**src/rtl/axi_rd_arbiter_pkg.sv**
```systemverilog
// Shared types and constants for the AXI read arbiter that connects the
// icache and dcache read-miss ports to one AXI read address/data channel.
package axi_rd_arbiter_pkg;

    localparam logic [2:0] RD_BYTE = 3'b000;
    localparam logic [2:0] RD_HALF = 3'b001;
    localparam logic [2:0] RD_WORD = 3'b010;
    localparam logic [2:0] RD_LINE = 3'b100;

    localparam logic [1:0] AXI_BURST_INCR = 2'b01;

    typedef enum logic {
        AR_IDLE,
        AR_SEND
    } arState_e;

    typedef struct packed {
        logic [31:0] addr;
        logic [7:0]  len;
        logic [2:0]  size;
        logic [3:0]  id;
    } arReq_t;

    // A line read is aligned down to the line and fetched as a full word
    // burst. Any other read is a single beat whose size follows the
    // access width.
    function automatic arReq_t buildArReq(
        input logic [2:0]  rdType,
        input logic [31:0] addr,
        input logic [3:0]  id,
        input logic [31:0] lineMask,
        input logic [7:0]  lineLen
    );
        arReq_t req;
        req.id = id;
        if (rdType == RD_LINE) begin
            req.addr = addr & lineMask;
            req.len  = lineLen;
            req.size = RD_WORD;
        end else begin
            req.addr = addr;
            req.len  = 8'd0;
            req.size = {1'b0, rdType[1:0]};
        end
        return req;
    endfunction

endpackage

```
**src/rtl/axi_rd_arbiter_if.sv**
```systemverilog
// Bundles the two cache read-miss ports and the AXI read channel.
// The "master" modport is the arbiter's view: it is the AXI master and it
// serves the caches. The "slave" modport is the view of the environment,
// meaning the caches and the AXI slave together.
interface axi_rd_arbiter_if;
    import axi_rd_arbiter_pkg::*;

    logic        inst_rd_req;
    logic [2:0]  inst_rd_type;
    logic [31:0] inst_rd_addr;
    logic        inst_rd_rdy;
    logic        inst_ret_valid;
    logic        inst_ret_last;
    logic [31:0] inst_ret_data;

    logic        data_rd_req;
    logic [2:0]  data_rd_type;
    logic [31:0] data_rd_addr;
    logic        data_rd_rdy;
    logic        data_ret_valid;
    logic        data_ret_last;
    logic [31:0] data_ret_data;

    logic [3:0]  arid;
    logic [31:0] araddr;
    logic [7:0]  arlen;
    logic [2:0]  arsize;
    logic [1:0]  arburst;
    logic [1:0]  arlock;
    logic [3:0]  arcache;
    logic [2:0]  arprot;
    logic        arvalid;
    logic        arready;

    logic [3:0]  rid;
    logic [31:0] rdata;
    logic [1:0]  rresp;
    logic        rlast;
    logic        rvalid;
    logic        rready;

    modport master (
        input  inst_rd_req, inst_rd_type, inst_rd_addr,
        output inst_rd_rdy, inst_ret_valid, inst_ret_last, inst_ret_data,
        input  data_rd_req, data_rd_type, data_rd_addr,
        output data_rd_rdy, data_ret_valid, data_ret_last, data_ret_data,
        output arid, araddr, arlen, arsize, arburst, arlock, arcache, arprot, arvalid,
        input  arready,
        input  rid, rdata, rresp, rlast, rvalid,
        output rready
    );

    modport slave (
        output inst_rd_req, inst_rd_type, inst_rd_addr,
        input  inst_rd_rdy, inst_ret_valid, inst_ret_last, inst_ret_data,
        output data_rd_req, data_rd_type, data_rd_addr,
        input  data_rd_rdy, data_ret_valid, data_ret_last, data_ret_data,
        input  arid, araddr, arlen, arsize, arburst, arlock, arcache, arprot, arvalid,
        output arready,
        output rid, rdata, rresp, rlast, rvalid,
        input  rready
    );

endinterface

```
**src/rtl/axi_rd_rr_grant.sv**
```systemverilog
// Chooses which cache wins the AR channel. Data wins by default, but inst is
// forced through once data has been granted STARVE_LIMIT times in a row while
// inst sat waiting.
module axi_rd_rr_grant
    import axi_rd_arbiter_pkg::*;
#(
    parameter int STARVE_LIMIT = 4
) (
    input  logic clk,
    input  logic reset,
    input  logic inst_req_i,
    input  logic data_req_i,
    input  logic inst_out_i,
    input  logic data_out_i,
    input  logic idle_i,
    output logic inst_grant_o,
    output logic data_grant_o
);

    localparam int CW = $clog2(STARVE_LIMIT + 1);

    logic [CW-1:0] starveCnt_q;
    logic [CW-1:0] starveCnt_d;
    logic          instElig;
    logic          dataElig;
    logic          starved;

    // Eligibility and the priority decision, all in the same cycle as the request.
    always_comb begin
        instElig     = inst_req_i & ~inst_out_i & idle_i;
        dataElig     = data_req_i & ~data_out_i & idle_i;
        starved      = (starveCnt_q == CW'(STARVE_LIMIT));
        inst_grant_o = instElig & (~dataElig | starved);
        data_grant_o = dataElig & ~inst_grant_o;
    end

    // Count data wins that pushed a waiting inst aside. Reset the count once inst is served or stops asking.
    always_comb begin
        starveCnt_d = starveCnt_q;
        if (inst_grant_o || !inst_req_i) begin
            starveCnt_d = '0;
        end else if (data_grant_o && instElig && !starved) begin
            starveCnt_d = starveCnt_q + CW'(1);
        end
    end

    // Starvation counter register.
    always_ff @(posedge clk) begin
        if (reset) begin
            starveCnt_q <= '0;
        end else begin
            starveCnt_q <= starveCnt_d;
        end
    end

endmodule

```
**src/rtl/axi_rd_arbiter.sv**
```systemverilog
// Shares one AXI read channel between the icache and dcache. Each cache may
// have one read outstanding, tagged by its own ARID. R beats go back to the
// owning cache according to RID.
module axi_rd_arbiter
    import axi_rd_arbiter_pkg::*;
#(
    parameter int         LINE_WORDS   = 4,
    parameter logic [3:0] INST_ID      = 4'd0,
    parameter logic [3:0] DATA_ID      = 4'd1,
    parameter int         STARVE_LIMIT = 4
) (
    input  logic               clk,
    input  logic               reset,
    axi_rd_arbiter_if.master   bus,
    output logic               rid_err_o
);

    localparam logic [31:0] LINE_MASK = ~(32'(LINE_WORDS * 4) - 32'd1);
    localparam logic [7:0]  LINE_LEN  = 8'(LINE_WORDS - 1);

    arState_e arState_q, arState_d;
    arReq_t   arReq_q, arReq_d;
    logic     instOut_q, instOut_d;
    logic     dataOut_q, dataOut_d;
    logic     ridErr_q, ridErr_d;
    logic     instRdy, dataRdy;
    logic     instHit, dataHit;
    logic     instDone, dataDone;
    logic     unusedRresp;

    axi_rd_rr_grant #(
        .STARVE_LIMIT(STARVE_LIMIT)
    ) u_grant (
        .clk          (clk),
        .reset        (reset),
        .inst_req_i   (bus.inst_rd_req),
        .data_req_i   (bus.data_rd_req),
        .inst_out_i   (instOut_q),
        .data_out_i   (dataOut_q),
        .idle_i       (arState_q == AR_IDLE),
        .inst_grant_o (instRdy),
        .data_grant_o (dataRdy)
    );

    // The AR stage latches the winner's request when a grant occurs and holds it until the slave accepts it.
    always_comb begin
        arState_d = arState_q;
        arReq_d   = arReq_q;
        unique case (arState_q)
            AR_IDLE: begin
                if (dataRdy) begin
                    arState_d = AR_SEND;
                    arReq_d   = buildArReq(bus.data_rd_type, bus.data_rd_addr, DATA_ID, LINE_MASK, LINE_LEN);
                end else if (instRdy) begin
                    arState_d = AR_SEND;
                    arReq_d   = buildArReq(bus.inst_rd_type, bus.inst_rd_addr, INST_ID, LINE_MASK, LINE_LEN);
                end
            end
            AR_SEND: begin
                if (bus.arready) begin
                    arState_d = AR_IDLE;
                end
            end
            default: arState_d = AR_IDLE;
        endcase
    end

    // Route each R beat by its ID. Track outstanding reads, and flag beats that no read owns.
    always_comb begin
        instHit   = bus.rvalid & (bus.rid == INST_ID) & instOut_q;
        dataHit   = bus.rvalid & (bus.rid == DATA_ID) & dataOut_q;
        instDone  = bus.rvalid & bus.rlast & (bus.rid == INST_ID);
        dataDone  = bus.rvalid & bus.rlast & (bus.rid == DATA_ID);
        instOut_d = (instOut_q & ~instDone) | instRdy;
        dataOut_d = (dataOut_q & ~dataDone) | dataRdy;
        ridErr_d  = ridErr_q | (bus.rvalid & ~instHit & ~dataHit);
    end

    // AR stage, outstanding flags and the sticky ID error register.
    always_ff @(posedge clk) begin
        if (reset) begin
            arState_q <= AR_IDLE;
            arReq_q   <= '0;
            instOut_q <= 1'b0;
            dataOut_q <= 1'b0;
            ridErr_q  <= 1'b0;
        end else begin
            arState_q <= arState_d;
            arReq_q   <= arReq_d;
            instOut_q <= instOut_d;
            dataOut_q <= dataOut_d;
            ridErr_q  <= ridErr_d;
        end
    end

    assign bus.inst_rd_rdy    = instRdy;
    assign bus.data_rd_rdy    = dataRdy;
    assign bus.inst_ret_valid = instHit;
    assign bus.data_ret_valid = dataHit;
    assign bus.inst_ret_last  = bus.rlast;
    assign bus.data_ret_last  = bus.rlast;
    assign bus.inst_ret_data  = bus.rdata;
    assign bus.data_ret_data  = bus.rdata;

    assign bus.arvalid = (arState_q == AR_SEND);
    assign bus.araddr  = arReq_q.addr;
    assign bus.arlen   = arReq_q.len;
    assign bus.arsize  = arReq_q.size;
    assign bus.arid    = arReq_q.id;
    assign bus.arburst = AXI_BURST_INCR;
    assign bus.arlock  = 2'b00;
    assign bus.arcache = 4'b0000;
    assign bus.arprot  = 3'b000;
    assign bus.rready  = 1'b1;

    assign rid_err_o   = ridErr_q;
    assign unusedRresp = ^bus.rresp;

endmodule

```
**src/flat_wrapper.sv**
```systemverilog
// flat-port wrapper written by rule: the top's interface ports become plain ports
module axi_rd_arbiter_flat import axi_rd_arbiter_pkg::*;
#(
    parameter int         LINE_WORDS   = 4,
    parameter logic [3:0] INST_ID      = 4'd0,
    parameter logic [3:0] DATA_ID      = 4'd1,
    parameter int         STARVE_LIMIT = 4
)
  (clk, reset, rid_err_o, bus_inst_rd_req, bus_inst_rd_type, bus_inst_rd_addr, bus_inst_rd_rdy, bus_inst_ret_valid, bus_inst_ret_last, bus_inst_ret_data, bus_data_rd_req, bus_data_rd_type, bus_data_rd_addr, bus_data_rd_rdy, bus_data_ret_valid, bus_data_ret_last, bus_data_ret_data, bus_arid, bus_araddr, bus_arlen, bus_arsize, bus_arburst, bus_arlock, bus_arcache, bus_arprot, bus_arvalid, bus_arready, bus_rid, bus_rdata, bus_rresp, bus_rlast, bus_rvalid, bus_rready);
  axi_rd_arbiter_if bus_i ();
  input  logic clk;
  input  logic reset;
  output logic rid_err_o;
  input wire logic [$bits(bus_i.inst_rd_req)-1:0] bus_inst_rd_req;
  input wire logic [$bits(bus_i.inst_rd_type)-1:0] bus_inst_rd_type;
  input wire logic [$bits(bus_i.inst_rd_addr)-1:0] bus_inst_rd_addr;
  output wire logic [$bits(bus_i.inst_rd_rdy)-1:0] bus_inst_rd_rdy;
  output wire logic [$bits(bus_i.inst_ret_valid)-1:0] bus_inst_ret_valid;
  output wire logic [$bits(bus_i.inst_ret_last)-1:0] bus_inst_ret_last;
  output wire logic [$bits(bus_i.inst_ret_data)-1:0] bus_inst_ret_data;
  input wire logic [$bits(bus_i.data_rd_req)-1:0] bus_data_rd_req;
  input wire logic [$bits(bus_i.data_rd_type)-1:0] bus_data_rd_type;
  input wire logic [$bits(bus_i.data_rd_addr)-1:0] bus_data_rd_addr;
  output wire logic [$bits(bus_i.data_rd_rdy)-1:0] bus_data_rd_rdy;
  output wire logic [$bits(bus_i.data_ret_valid)-1:0] bus_data_ret_valid;
  output wire logic [$bits(bus_i.data_ret_last)-1:0] bus_data_ret_last;
  output wire logic [$bits(bus_i.data_ret_data)-1:0] bus_data_ret_data;
  output wire logic [$bits(bus_i.arid)-1:0] bus_arid;
  output wire logic [$bits(bus_i.araddr)-1:0] bus_araddr;
  output wire logic [$bits(bus_i.arlen)-1:0] bus_arlen;
  output wire logic [$bits(bus_i.arsize)-1:0] bus_arsize;
  output wire logic [$bits(bus_i.arburst)-1:0] bus_arburst;
  output wire logic [$bits(bus_i.arlock)-1:0] bus_arlock;
  output wire logic [$bits(bus_i.arcache)-1:0] bus_arcache;
  output wire logic [$bits(bus_i.arprot)-1:0] bus_arprot;
  output wire logic [$bits(bus_i.arvalid)-1:0] bus_arvalid;
  input wire logic [$bits(bus_i.arready)-1:0] bus_arready;
  input wire logic [$bits(bus_i.rid)-1:0] bus_rid;
  input wire logic [$bits(bus_i.rdata)-1:0] bus_rdata;
  input wire logic [$bits(bus_i.rresp)-1:0] bus_rresp;
  input wire logic [$bits(bus_i.rlast)-1:0] bus_rlast;
  input wire logic [$bits(bus_i.rvalid)-1:0] bus_rvalid;
  output wire logic [$bits(bus_i.rready)-1:0] bus_rready;
  assign bus_i.inst_rd_req = bus_inst_rd_req;
  assign bus_i.inst_rd_type = bus_inst_rd_type;
  assign bus_i.inst_rd_addr = bus_inst_rd_addr;
  assign bus_inst_rd_rdy = bus_i.inst_rd_rdy;
  assign bus_inst_ret_valid = bus_i.inst_ret_valid;
  assign bus_inst_ret_last = bus_i.inst_ret_last;
  assign bus_inst_ret_data = bus_i.inst_ret_data;
  assign bus_i.data_rd_req = bus_data_rd_req;
  assign bus_i.data_rd_type = bus_data_rd_type;
  assign bus_i.data_rd_addr = bus_data_rd_addr;
  assign bus_data_rd_rdy = bus_i.data_rd_rdy;
  assign bus_data_ret_valid = bus_i.data_ret_valid;
  assign bus_data_ret_last = bus_i.data_ret_last;
  assign bus_data_ret_data = bus_i.data_ret_data;
  assign bus_arid = bus_i.arid;
  assign bus_araddr = bus_i.araddr;
  assign bus_arlen = bus_i.arlen;
  assign bus_arsize = bus_i.arsize;
  assign bus_arburst = bus_i.arburst;
  assign bus_arlock = bus_i.arlock;
  assign bus_arcache = bus_i.arcache;
  assign bus_arprot = bus_i.arprot;
  assign bus_arvalid = bus_i.arvalid;
  assign bus_i.arready = bus_arready;
  assign bus_i.rid = bus_rid;
  assign bus_i.rdata = bus_rdata;
  assign bus_i.rresp = bus_rresp;
  assign bus_i.rlast = bus_rlast;
  assign bus_i.rvalid = bus_rvalid;
  assign bus_rready = bus_i.rready;
  axi_rd_arbiter #(.LINE_WORDS(LINE_WORDS), .INST_ID(INST_ID), .DATA_ID(DATA_ID), .STARVE_LIMIT(STARVE_LIMIT)) u_core (.clk(clk), .reset(reset), .bus(bus_i), .rid_err_o(rid_err_o));
endmodule
```
**config.mk**
```make
export PLATFORM = asap7
export DESIGN_NAME = axi_rd_arbiter_flat
export DESIGN_NICKNAME = d
export VERILOG_FILES = /design/src/rtl/axi_rd_arbiter_pkg.sv /design/src/rtl/axi_rd_arbiter_if.sv /design/src/rtl/axi_rd_rr_grant.sv /design/src/rtl/axi_rd_arbiter.sv /design/src/flat_wrapper.sv
export SDC_FILE = /design/constraint.sdc
export NUM_CORES = 1
export LEC_CHECK = 0
export BUFFER_PORTS_ARGS = -buffer_cell BUFx4_ASAP7_75t_R
export CAP_MARGIN = 25
export CORE_ASPECT_RATIO = 1.4
export CORE_MARGIN = 2
export CORE_UTILIZATION = 45
export CORNER = TC
export DETAILED_ROUTE_END_ITERATION = 12
export PLACE_DENSITY = 0.87
export SYNTH_ARGS = -nofsm -noshare
export SYNTH_HDL_FRONTEND = slang
export SYNTH_SLANG_ARGS = --single-unit
```
**constraint.sdc**
```tcl
# times in ps, capacitances in fF
create_clock -name clk -period 580 [get_ports clk]
set_input_delay 58 -clock clk [delete_from_list [all_inputs] [get_ports clk]]
set_output_delay 58 -clock clk [all_outputs]
set_load 2 [all_outputs]
```
==> metrics.md <==
| Metric | Value |
|---|---|
| CTS Buffer Depth | 2 |
| GR Layer Usage M3 | 12.1% |
| Nets | 506 |
| Minimum setup slack after placement | 205 ps |
| Number of warning messages in the yosys log | 1 |
| Final period util | 78.4% |
| Highest attainable clock frequency | 2.20 GHz |
| Final max-slew violation count | 0 |
| Largest net degree at the start of global routing | 40 |
| Fraction of M4 tracks used by global routing | 4.81% |
| Register bit count reported by yosys | 43 |
| Crit path time final | 455 ps |
| Vias/cell | 6.45 |
| Maximum vdd ir drop | 1400 uV |
| Capturing element type of the critical path | primary output |
| Core Area | 81.3 um2 |
| Post-synthesis cell area | 38.1 um2 |
| Overall die area | 175 um2 |
| Worst path arrival time | 397 ps |
| Number of levels in the clock H-tree | 2 |
| Number of different library cells in the post-synthesis netlist | 27 |
| Clock tree from TritonCTS | built |
| Tightest Pin Transition | 281 ps |
| Floorplan row count | 39 |
| Initial cell density of the core | 46.9% |
| Power per cell area | 5330 nW/um2 |
| Worst slew slack as a fraction of its limit | 12.2% |
| Count of final hold-check violations | 0 |
| Number of I/O pins | 246 |
| Critical path required time | 522 ps |
| Sum of overflow across all layers after global routing | 0 |
| Drt drc | 0 |
| CP Class | reg2out |
| Vertical die dimension | 14.9 um |
| Horizontal die dimension | 11.8 um |
| Setup skew after layout | 4.74 ps |
| Unrepaired setup endpoints after global routing | false |
| Final GP Congestion | 0.520 |
| Global routing's busiest layer | M2 |
| CP cell instances | AND3x4 -> AO31x2 -> INVx4 -> BUFx4 |
| Initial drt markers | 80 |
| Total setup violations reported at the end of the flow | 0 |
| Aggregate routed wire length | 1.05 mm |
| Area growth from synthesis to layout | 22.3% |
| Number of buffers added to fix hold violations after cts | 0 |
| Clock latency on the worst-skew pair | 55 ps |
| Wire length of the first global-routing pass | 1.57 mm |
| Final HPWL from detailed placement | 819 um |
| Post-DRT Antenna Nets | 0 |
| Worst path max stage delay | 96 ps |
| Syn Area/Cell | 0.110 um2 |
| Vias in the first global route | 2966 |
| Number of sinks driven by the clock tree | 43 |
| Via count | 3033 |
| Resized Gates After CTS | 0 |
| Startpoint types | flop |
| Gate count after technology mapping | 346 |
| Fraction of the yosys area taken by sequential cells | 32.9% |
| Total global routing track utilization | 6.99% |
| Proportion of layout cells with a drive suffix above 1 | 53.3% |
| Clock input transition at the sequential cells of the worst setup and hold paths | 38 ps |
| Worst setup slack after layout | 125 ps |
| Maximum Capacitance Violations | 0 |
| Detailed-route wire length per cell | 2.23 um |
| Reported leakage power | 42.1 nW |
| Kind of path behind the tightest hold check | in2reg |
| Number of setup buffers added after CTS | 0 |
| Total inserted antenna cells | 0 |
| Run status | completed |
| Total negative slack for setup checks | 0 ps |
| Overall power | 0.248 mW |
| GR Util M2 | 12.7% |
| Cell chosen for the clock root | BUFx2 |
| Total iterations of the first detailed-routing run | 2 |
| Critical path's slowest cell | DFFHQNx1 |
| Buffers on Ports | 125 |
| Num CTS Buffers | 5 |
| Critical path fanouts, max | 37 |
[worst max-delay path, delay by kind of cell (launching register included)]
family	cells	cell delay, ps
AOI/OAI and AO/OA	1	64
buffers and inverters	2	111
and+or+nand+nor	1	49
DFF	1	96
[stage by stage]
step	util, %	cells	hold WS [ps]	cell area (um2)
floorplan	-	366	51.8	39.0
global route	57.3	470	10.1	46.6
CTS	57.3	470	13.1	46.6
finish	57.3	470	15.0	46.6
detailed placement	56.5	462	53.4	45.9
global placement	56.5	462	53.2	45.9
[metal layers]
metal | routed length [um] | vias to the layer above
M7 | 0 | -
M3 | 434 | 252
M1 | - | 1132
M4 | 148 | 146
M6 | 4 | 0
M2 | 337 | 1473
M5 | 123 | 30
[sequential cells by signal, summed over array words and instances, names as in the netlist]
register / cells
u_core.bus.arsize: 2
u_core.bus.arid: 1
u_core.bus.araddr: 32
u_core.instOut_q: 1
u_core.rid_err_o: 1
u_core.bus.arlen: 1
u_core.dataOut_q: 1
u_core.u_grant.starveCnt_q: 3
u_core.bus.arvalid: 1
[area by class of cell]
| cell class | instances | area (um2) |
|---|---|---|
| sequential | 43 | 12.5 |
| timing repair buffer | 125 | 12.8 |
| multi-input combinational | 143 | 15.1 |
| inverter | 51 | 2.27 |
| tap | 78 | 2.27 |
| clock buffer | 8 | 0.671 |
| tie | 22 | 0.962 |
| fill | 408 | 34.7 |
[synth_stat cells, drive strengths merged]
master / count / area share (%)
AND2: 4 / 0.92
AND3: 1 / 0.54
AND4: 6 / 1.6
AND5: 4 / 1.2
AO21: 6 / 1.4
AO22: 1 / 0.34
AO31: 1 / 0.61
AO32: 4 / 1.2
AOI21: 4 / 1.2
BUF: 107 / 21
DFFHQN: 43 / 33
INV: 51 / 6.0
NAND2: 4 / 0.92
NAND3: 2 / 1.2
NOR2: 2 / 0.46
OA21: 36 / 9.6
OA211: 30 / 9.2
OA22: 1 / 0.38
OAI21: 1 / 0.31
OR3: 34 / 7.8
OR4: 1 / 0.27
TIEHI: 1 / 0.11
TIELO: 1 / 0.11
XNOR2: 1 / 0.42
[cells in the final DEF (no fill, tap or decap), types with 2 or more instances in the layout]
cell and count:
TIEHIx1 2, TIELOx1 20, INVx1 50, AND5x1 4, BUFx2 6, DFFHQNx1 43, AO21x1 6, AO32x1 4
OA21x2 36, BUFx4 125, OR3x1 34, NOR2x1 2, AND4x1 6, NAND2x1 4, AND2x2 4, BUFx4f 2
OA211x2 30, AOI21x1 4
[path summary, 6_finish.rpt]
check / startpoint / to / slack [ps] / cells after the start
max reg2reg: u_core.bus.arvalid / u_core.bus.araddr[22] / 205 / 5
max: u_core.bus.arvalid / bus_data_rd_rdy / 125 / 4
min: reset / u_core.rid_err_o / 15 / 2
min reg2reg: u_core.rid_err_o / u_core.rid_err_o / 51 / 1
[where the power goes]
| group | switching [mW] | leakage, nW | internal [mW] |
|---|---|---|---|
| sequential | 0.00445 | 9.71 | 0.102 |
| combinational | 0.0418 | 31.7 | 0.0545 |
| clock | 0.0285 | 0.682 | 0.0167 |
[logic make-up (layout without fill, tap and decap cells)]
kind of cell	count (synthesis)	in the layout	share of synthesized area [%]
buf+inv	158	184	27.2
compound gates	84	84	24.3
other cells	2	22	0.230
xor+xnor	1	1	0.421
simple gates	58	58	14.9
flops	43	43	32.9
Power figures use the tool's default switching activity.
